[config.mk]
export PLATFORM = ihp-sg13g2
export DESIGN_NAME = time_counter_flat
export DESIGN_NICKNAME = d
export VERILOG_FILES = /design/src/rtl/time_counter_pkg.sv /design/src/rtl/time_counter_if.sv /design/src/rtl/time_counter_wrap_counter.sv /design/src/rtl/time_counter.sv /design/src/flat_wrapper.sv
export SDC_FILE = /design/constraint.sdc
export NUM_CORES = 1
export LEC_CHECK = 0
export ABC_AREA = 1
export BUFFER_PORTS_ARGS = -buffer_cell sg13g2_buf_4
export CORE_AREA = 20 20 84 87
export DETAILED_ROUTE_END_ITERATION = 7
export DIE_AREA = 0 0 104 107
export PLACE_DENSITY = 0.73
export SLEW_MARGIN = 5
export SYNTH_ARGS = -nofsm -noshare
export SYNTH_HDL_FRONTEND = slang
export SYNTH_SLANG_ARGS = --single-unit
[constraint.sdc]
create_clock -name clk -period 0.9 [get_ports clk]
set_clock_uncertainty 0.1 [all_clocks]
set_input_delay 0.18 -clock clk [delete_from_list [all_inputs] [get_ports clk]]
set_output_delay 0.18 -clock clk [all_outputs]
set_load 0.1 [all_outputs]
[src/rtl/time_counter_pkg.sv]
// Shared definitions for the time-keeping core and its downstream hour converter.
//   - Field widths and limits (HR_W/MS_W, HR_MAX/MS_MAX)
//   - Set-mode state encoding and the mode_btn state sequence
// Build option: define ALARM_EN to add the alarm set states (mode widens to 3 bits).
package time_counter_pkg;

  localparam int unsigned HR_W   = 5;
  localparam int unsigned MS_W   = 6;
  localparam int unsigned HR_MAX = 23;
  localparam int unsigned MS_MAX = 59;

`ifdef ALARM_EN
  localparam int unsigned MODE_W = 3;
`else
  localparam int unsigned MODE_W = 2;
`endif

  typedef enum logic [MODE_W-1:0] {
    StRun     = MODE_W'(0),
    StSetHr   = MODE_W'(1),
`ifdef ALARM_EN
    StSetMin  = MODE_W'(2),
    StSetAhr  = MODE_W'(3),
    StSetAmin = MODE_W'(4)
`else
    StSetMin  = MODE_W'(2)
`endif
  } state_e;

  // Last set state; mode_btn here returns to RUN and clears the seconds.
`ifdef ALARM_EN
  localparam state_e StLast = StSetAmin;
`else
  localparam state_e StLast = StSetMin;
`endif

  function automatic state_e next_state(state_e s);
    state_e n;
    case (s)
      StRun:     n = StSetHr;
      StSetHr:   n = StSetMin;
`ifdef ALARM_EN
      StSetMin:  n = StSetAhr;
      StSetAhr:  n = StSetAmin;
`endif
      default:   n = StRun;
    endcase
    return n;
  endfunction

endpackage

[src/rtl/time_counter_if.sv]
// Button/tick inputs and time outputs of the time-keeping core.
//   master: drives tick, mode_btn, inc_btn; observes the time fields
//   slave : the core; drives hour, minute, second, mode, day_pulse (and alarm)
// Build option: ALARM_EN adds the alarm signal.
interface time_counter_if;
  import time_counter_pkg::*;

  logic              tick;
  logic              mode_btn;
  logic              inc_btn;
  logic [HR_W-1:0]   hour;
  logic [MS_W-1:0]   minute;
  logic [MS_W-1:0]   second;
  logic [MODE_W-1:0] mode;
  logic              day_pulse;
`ifdef ALARM_EN
  logic              alarm;
`endif

  modport master (
    output tick, mode_btn, inc_btn,
`ifdef ALARM_EN
    input  alarm,
`endif
    input  hour, minute, second, mode, day_pulse
  );

  modport slave (
    input  tick, mode_btn, inc_btn,
`ifdef ALARM_EN
    output alarm,
`endif
    output hour, minute, second, mode, day_pulse
  );

endinterface

[src/rtl/time_counter_wrap_counter.sv]
// Modulo-(Max+1) counter used for every time and alarm field.
//   clk, rst           : clock, synchronous active-high reset (loads RstVal)
//   inc                : advance by one, Max wraps to 0
//   load, load_val     : synchronous load, higher priority than inc
//   value              : registered field value
//   next_value         : value that will be registered at the next edge (rst excluded)
//   carry              : inc while at Max (combinational)
module time_counter_wrap_counter #(
  parameter int unsigned Width  = 6,
  parameter int unsigned Max    = 59,
  parameter int unsigned RstVal = 0
) (
  input  logic             clk,
  input  logic             rst,
  input  logic             inc,
  input  logic             load,
  input  logic [Width-1:0] load_val,
  output logic [Width-1:0] value,
  output logic [Width-1:0] next_value,
  output logic             carry
);

  logic [Width-1:0] value_q, value_d;
  logic             at_max;

  assign at_max = (value_q == Width'(Max));
  assign carry  = inc && at_max;

  always_comb begin
    value_d = value_q;
    if (load) begin
      value_d = load_val;
    end else if (inc) begin
      value_d = at_max ? '0 : value_q + 1'b1;
    end
  end

  always_ff @(posedge clk) begin
    if (rst) begin
      value_q <= Width'(RstVal);
    end else begin
      value_q <= value_d;
    end
  end

  assign value      = value_q;
  assign next_value = value_d;

endmodule

[src/rtl/time_counter.sv]
// Hour/minute/second time-keeping core with button-driven set mode.
//   clk, rst : clock, synchronous active-high reset (loads INIT_HR:INIT_MIN:00, RUN)
//   bus      : slave side of time_counter_if (tick, mode_btn, inc_btn in;
//              hour, minute, second, mode, day_pulse, alarm out)
// Build option: ALARM_EN adds alarm hour/minute registers, two extra set states and
// the alarm output.
module time_counter
  import time_counter_pkg::*;
#(
  parameter int unsigned INIT_HR  = 0,
  parameter int unsigned INIT_MIN = 0
) (
  input logic           clk,
  input logic           rst,
  time_counter_if.slave bus
);

  if (INIT_HR > HR_MAX) begin : g_bad_init_hr
    $error("INIT_HR out of range 0..23");
  end
  if (INIT_MIN > MS_MAX) begin : g_bad_init_min
    $error("INIT_MIN out of range 0..59");
  end

  state_e          state_q, state_d;
  logic            day_pulse_q;
  logic            in_run, inc_ok;
  logic            sec_inc, sec_load, sec_carry;
  logic            min_inc, min_carry;
  logic            hr_inc, hr_carry;
  logic [HR_W-1:0] hr_next;
  logic [MS_W-1:0] min_next;
  logic [MS_W-1:0] unused_sec_next;

  assign in_run  = (state_q == StRun);
  // A mode press wins over a same-cycle increment.
  assign inc_ok  = bus.inc_btn && !bus.mode_btn;
  assign state_d = bus.mode_btn ? next_state(state_q) : state_q;

  assign sec_inc  = in_run && bus.tick;
  assign sec_load = bus.mode_btn && (state_q == StLast);
  assign min_inc  = (in_run && sec_carry) || ((state_q == StSetMin) && inc_ok);
  // Hour only takes a carry in RUN, so a set-mode minute wrap never reaches it.
  assign hr_inc   = (in_run && min_carry) || ((state_q == StSetHr) && inc_ok);

  time_counter_wrap_counter #(.Width(MS_W), .Max(MS_MAX), .RstVal(0)) u_sec (
    .clk        (clk),
    .rst        (rst),
    .inc        (sec_inc),
    .load       (sec_load),
    .load_val   ('0),
    .value      (bus.second),
    .next_value (unused_sec_next),
    .carry      (sec_carry)
  );

  time_counter_wrap_counter #(.Width(MS_W), .Max(MS_MAX), .RstVal(INIT_MIN)) u_min (
    .clk        (clk),
    .rst        (rst),
    .inc        (min_inc),
    .load       (1'b0),
    .load_val   ('0),
    .value      (bus.minute),
    .next_value (min_next),
    .carry      (min_carry)
  );

  time_counter_wrap_counter #(.Width(HR_W), .Max(HR_MAX), .RstVal(INIT_HR)) u_hr (
    .clk        (clk),
    .rst        (rst),
    .inc        (hr_inc),
    .load       (1'b0),
    .load_val   ('0),
    .value      (bus.hour),
    .next_value (hr_next),
    .carry      (hr_carry)
  );

`ifdef ALARM_EN
  logic            alarm_q;
  logic [HR_W-1:0] alm_hr_next;
  logic [MS_W-1:0] alm_min_next;
  logic [HR_W-1:0] alm_hr;
  logic [MS_W-1:0] alm_min;
  logic            unused_ahr_carry, unused_amin_carry;

  time_counter_wrap_counter #(.Width(HR_W), .Max(HR_MAX), .RstVal(0)) u_alm_hr (
    .clk        (clk),
    .rst        (rst),
    .inc        ((state_q == StSetAhr) && inc_ok),
    .load       (1'b0),
    .load_val   ('0),
    .value      (alm_hr),
    .next_value (alm_hr_next),
    .carry      (unused_ahr_carry)
  );

  time_counter_wrap_counter #(.Width(MS_W), .Max(MS_MAX), .RstVal(0)) u_alm_min (
    .clk        (clk),
    .rst        (rst),
    .inc        ((state_q == StSetAmin) && inc_ok),
    .load       (1'b0),
    .load_val   ('0),
    .value      (alm_min),
    .next_value (alm_min_next),
    .carry      (unused_amin_carry)
  );

  logic unused_alm_q;
  assign unused_alm_q = ^{alm_hr, alm_min};
  assign bus.alarm    = alarm_q;
`else
  logic unused_next;
  assign unused_next = ^{hr_next, min_next};
`endif

  // hr_carry in RUN only happens on the full 23:59:59 rollover.
  always_ff @(posedge clk) begin
    if (rst) begin
      state_q     <= StRun;
      day_pulse_q <= 1'b0;
`ifdef ALARM_EN
      alarm_q     <= 1'b0;
`endif
    end else begin
      state_q     <= state_d;
      day_pulse_q <= in_run && hr_carry;
`ifdef ALARM_EN
      // Compare next-state values so alarm lines up with the fields it describes.
      alarm_q     <= (state_d == StRun) && (hr_next == alm_hr_next)
                     && (min_next == alm_min_next);
`endif
    end
  end

  assign bus.mode      = state_q;
  assign bus.day_pulse = day_pulse_q;

endmodule

[src/flat_wrapper.sv]
// flat-port wrapper written by rule: the top's interface ports become plain ports
module time_counter_flat import time_counter_pkg::*;
#(
  parameter int unsigned INIT_HR  = 0,
  parameter int unsigned INIT_MIN = 0
)
  (clk, rst, bus_tick, bus_mode_btn, bus_inc_btn, bus_hour, bus_minute, bus_second, bus_mode, bus_day_pulse);
  time_counter_if bus_i ();
  input logic clk;
  input logic rst;
  input wire logic [$bits(bus_i.tick)-1:0] bus_tick;
  input wire logic [$bits(bus_i.mode_btn)-1:0] bus_mode_btn;
  input wire logic [$bits(bus_i.inc_btn)-1:0] bus_inc_btn;
  output wire logic [$bits(bus_i.hour)-1:0] bus_hour;
  output wire logic [$bits(bus_i.minute)-1:0] bus_minute;
  output wire logic [$bits(bus_i.second)-1:0] bus_second;
  output wire logic [$bits(bus_i.mode)-1:0] bus_mode;
  output wire logic [$bits(bus_i.day_pulse)-1:0] bus_day_pulse;
  assign bus_i.tick = bus_tick;
  assign bus_i.mode_btn = bus_mode_btn;
  assign bus_i.inc_btn = bus_inc_btn;
  assign bus_hour = bus_i.hour;
  assign bus_minute = bus_i.minute;
  assign bus_second = bus_i.second;
  assign bus_mode = bus_i.mode;
  assign bus_day_pulse = bus_i.day_pulse;
  time_counter #(.INIT_HR(INIT_HR), .INIT_MIN(INIT_MIN)) u_core (.clk(clk), .rst(rst), .bus(bus_i));
endmodule
==> metrics, run 1 <==
status=complete, but fails checks; failing checks=negative setup slack; initial drt markers=76; Chip Width=104 um; Slew @ Worst Pin=0.207 ns; Final Core Density=91.4%; fin nets=228; clk sinks=20; Fmax=866 MHz; CP Capture Type=flop; worst path arrival time=1.13 ns; Setup crit start kind=flop; Vias per Instance=5.33; Finish-stage setup viols=20; area grow syn2layout=102%; fin. max-slew vios=0; GPL Wtd Cong=0.492; Vert. Die Dim=107 um; # rows=17; Initial Util=45.2%; Post-Syn Instances=126; sequential share of the synthesized area=52.8%; Syn Area/Cell=14.7 um^2; WL/cell=23.2 um; worst skew pair latency=0.21 ns; max_slew headroom=91.8%; HPWL Detailed=3060 um; share of the synthesized area in the top cell type=52.8%; initial antenna violation count=0; CORE AREA=4100 um^2; max-cap check violation count=0; top cells by area, synth=dfrbpq_1 (53%), nor2_1 (7.8%), nand2_1 (6.6%); DR vias=1189; unrepaired setup endpoints after global routing=true; Hold Path Depth=2; Yosys warnings=1; TritonCTS clock tree=done; ANT nets after route=0; cts hold-fix bufs=0; GR Util All Layers=5.83%; number of placed cells counting well taps=205; max-fanout violation count=0; Bufs on Longest Clock Path=2; Final Hold Fails=0; TAP cells=0; non-filler cells, final=223; Hold Path Class=in2reg; number of global-route vias before repair=1084; Die ar.=11100 um^2; Leak=0.0800 uW; post-route cell area=3750 um^2; IO Count=25; WS Path Type=reg2reg; port bufs=24; synthesized area=1860 um^2; H-tree Lvls=2; Worst Path Required=0.88 ns; pin count of the biggest net entering global routing=9; Power per Cell Area=506 nW/um^2; fin worst setup slack=-0.255 ns; CTS clk-pin slew, worst paths=0.06 ns; R2R depth=8; synth cell count leaders=dfrbpq_1 (20), nor2_1 (20), nand2_1 (17); CTS root buf=buf_2; minimum clock period=1.15 ns; peak supply drop=3.52 mV; CP max FO=8; Area after DPL=2640 um^2; Final Cycle Share=128%; DRC viols=0; Synth area leader=dfrbpq_1; pre-CTS setup slack=-0.218 ns; drt total wl=5170 um; ys flop type=dfrbpq_1; CTS Buf Count=5; # diodes=0; layout cell share with drive strength beyond 1=45.7%; Overflow after GRT=0; first-pass GRT wire length=6760 um; Pre-Repair DR Iteration Count=4; register bit count reported by yosys=20; synth unique cells=17
[cells by family (layout without fill, tap and decap cells)]
group	after synthesis	after routing	synth area share [%]
buffers and inverters	15	93	4.50
XOR/XNOR	3	3	2.35
AO/OA/AOI/OAI	16	16	7.82
other	1	20	0.391
AND/OR/NAND/NOR	71	71	32.2
flip-flops	20	20	52.8
[cell type report]
cell class,instances,area [um^2]
fillers,103,354
repair buffers,71,1540
flip-flops and latches,20,1010
inverters,15,90.7
multi-input cells,90,894
clock buffers,7,59.9
tie cells,20,145
[through the flow]
stage	TNS (ns)	power [uW]	hold WS, ns
2_1_floorplan	-3.71	1380	0.133
3_3_place_gp	-1.65	1450	0.229
3_5_place_dp	-2.22	1450	0.235
4_1_cts	-2.22	1810	0.0325
5_1_grt	-5.04	1950	0.0218
6_report	-3.44	1900	0.0400
[report_power, final]
part	internal [uW]	switching, uW
clock network	136	207
registers	1220	11.3
logic	155	161
total	1510	380
[flip-flops by register name (all words and copies together), names as in the netlist]
register / cells
u_core.u_min.value: 6
u_core.u_sec.value: 6
u_core.u_hr.value: 5
u_core.bus.mode: 2
u_core.bus.day_pulse: 1
[repair_timing]
item / 4_1_cts / 5_1_grt
pin swaps: 5 / 5
endpoints found under the setup margin: 36 / 37
gates resized for setup: 56 / 56
setup buffers: 6 / 7
[final timing paths]
path / slack (ns) / to / start
worst min-delay path: 0.04 / u_core.u_hr.value[4]$_SDFFE_PP0P_ / rst
worst max-delay path: -0.25 / u_core.u_hr.value[2]$_SDFFE_PP0P_ / u_core.u_min.value[1]$_SDFFE_PP0P_
worst min register to register: 0.25 / u_core.bus.day_pulse$_SDFF_PP0_ / u_core.u_hr.value[4]$_SDFFE_PP0P_
worst max register to register: -0.25 / u_core.u_hr.value[2]$_SDFFE_PP0P_ / u_core.u_min.value[1]$_SDFFE_PP0P_
[critical path, cell delays in order (launching register included)]
cell and delay [ns]:
dfrbpq_2 0.21, nand2_2 0.07, inv_1 0.07, nand3b_1 0.14, nor2b_2 0.08, nand2_2 0.08, nand2_2 0.08, nand2_1 0.09
a21oi_1 0.09
[per-layer routing]
metal | vias up | share of wire (%) | track usage (%) | wire length [um]
Metal1 | 600 | - | - | -
Metal2 | 546 | 63 | 18.3 | 3230
Metal3 | 43 | 33 | 6.69 | 1720
Metal4 | 0 | 4.2 | 0.276 | 215
Metal5 | - | 0 | 0 | 0
[layout by cell type, fill, tap and decap left out, drive strengths merged]
cell    instances
nor3           10
nand3           7
nand2          22
o21ai           5
a21oi          11
tiehi          20
nand3b          1
nand4           2
xnor2           3
nor2b           6
nor2           22
inv            15
nand2b          1
dfrbpq         20
buf            78
No activity file was read; power rests on OpenSTA's default activity.
==> inputs of run 2 (changes only) <==
--- a/config.mk
+++ b/config.mk
@@ -10,6 +10,7 @@
 export CORE_AREA = 20 20 84 87
 export DETAILED_ROUTE_END_ITERATION = 7
 export DIE_AREA = 0 0 104 107
+export MAX_ROUTING_LAYER = Metal4
 export PLACE_DENSITY = 0.73
 export SLEW_MARGIN = 5
 export SYNTH_ARGS = -nofsm -noshare
==> run 2 against run 1 <==
Effect of this change: the run still ends with negative setup slack unresolved; critical path type unchanged; non-clock buffer count unchanged; final cell count unchanged; via count increased by 0.25%; largest power group unchanged.
==> metrics, run 2 (synthesized netlist as in run 1, its figures left out) <==
cts hold-fix bufs=0; GR Util All Layers=8.21%; Pre-Repair DR Iteration Count=4; final hold slack=0.0348 ns; Die ar.=11100 um^2; fin nets=228; WS Path Type=reg2reg; non-filler cells, final=223; ANT nets after route=0; Leak=0.0800 uW; most frequent cells in the layout=buf_1 (28), tiehi (20), dfrbpq_2 (19), buf_16 (18), buf_8 (18); Vias per Instance=5.35; Final Cycle Share=127%; failing checks=negative setup slack; CP max FO=8; worst skew pair latency=0.21 ns; GPL Wtd Cong=0.606; peak supply drop=3.52 mV; fin worst setup slack=-0.247 ns; unrepaired setup endpoints after global routing=true; drt total wl=5170 um; DR vias=1192; first-pass GRT wire length=6790 um; CORE AREA=4100 um^2; Setup TNS=-3.31 ns; Final Hold Fails=0; max_slew headroom=91.8%; max-cap check violation count=0; commonest non-fill, non-tap cell in the layout=buf_1; H-tree Lvls=2; clk sinks=20; # fillers=103; Chip Width=104 um; initial drt markers=58; worst path arrival time=1.13 ns; Setup crit start kind=flop; post-route cell area=3750 um^2; # rows=17; DRC viols=0; status=complete, but fails checks; CTS Buf Count=5; number of placed cells counting well taps=205; minimum clock period=1.15 ns; area grow syn2layout=102%; Finish-stage setup viols=20; Worst Path Required=0.88 ns; Slew @ Worst Pin=0.205 ns; TritonCTS clock tree=done; fin. max-slew vios=0; max-fanout violation count=0; CP Capture Type=flop; IO Count=25; Hold Path Class=in2reg; Fmax=872 MHz; pre-CTS setup slack=-0.218 ns; CTS clk-pin slew, worst paths=0.06 ns; port bufs=24; CTS root buf=buf_2; layout cell share with drive strength beyond 1=45.7%; pin count of the biggest net entering global routing=9; initial antenna violation count=0; TAP cells=0; Overflow after GRT=0; WL/cell=23.2 um; Power per Cell Area=506 nW/um^2; Area after DPL=2640 um^2; Vert. Die Dim=107 um; Bufs on Longest Clock Path=2; number of global-route vias before repair=1088; Initial Util=45.2%; HPWL Detailed=3060 um; # diodes=0
-- run 2: per-layer routing --
metal / track usage, % / wire (um) / vias up / share of wire (%)
Metal1: - / - / 600 / -
Metal2: 18.3 / 3120 / 546 / 60
Metal4: 0.230 / 310 / 0 / 6.0
Metal5: - / 0 / - / 0
Metal3: 6.69 / 1730 / 46 / 34
-- run 2: worst max-delay path: stages, from the launching register on --
cell	delay (ns)
dfrbpq_2	0.21
nand2_2	0.06
inv_1	0.06
nand3b_1	0.15
nor2b_2	0.08
nand2_2	0.08
nand2_2	0.08
nand2_1	0.09
a21oi_1	0.09
-- run 2: worst paths after layout --
kind / from / to / slack, ns / cells past startpoint
max: u_core.u_min.value[1]$_SDFFE_PP0P_ / u_core.u_hr.value[2]$_SDFFE_PP0P_ / -0.25 / 8
min: rst / u_core.u_hr.value[4]$_SDFFE_PP0P_ / 0.03 / 2
max reg2reg: u_core.u_min.value[1]$_SDFFE_PP0P_ / u_core.u_hr.value[2]$_SDFFE_PP0P_ / -0.25 / 8
min reg2reg: u_core.u_hr.value[4]$_SDFFE_PP0P_ / u_core.bus.day_pulse$_SDFF_PP0_ / 0.25 / 2
-- run 2: per-stage QoR --
step / util (%) / total power [uW]
floorplan: - / 1380
global placement: 64.4 / 1450
detailed placement: 64.4 / 1450
CTS: 76.6 / 1810
global route: 91.4 / 1950
finish: 91.4 / 1900
-- run 2: final cells by class --
type	count	area [um^2]	area share, %
timing repair buffer	71	1540	41.2
multi-input combinational	90	894	23.9
sequential	20	1010	27.1
clock buffer	7	59.9	1.60
tie	20	145	3.87
inverter	15	90.7	2.42
-- run 2: report_power, final --
part           switching, uW  internal, uW  total, uW
combinational            160           155        316
clock                    209           136        344
sequential              11.3          1220       1240
-- run 2: timing repair --
| item | CTS | global route |
|---|---|---|
| gates cloned | 0 | 0 |
| pin swaps | 5 | 5 |
| setup buffers | 6 | 7 |
| resized for setup | 56 | 56 |
| endpoints found under the setup margin | 36 | 37 |
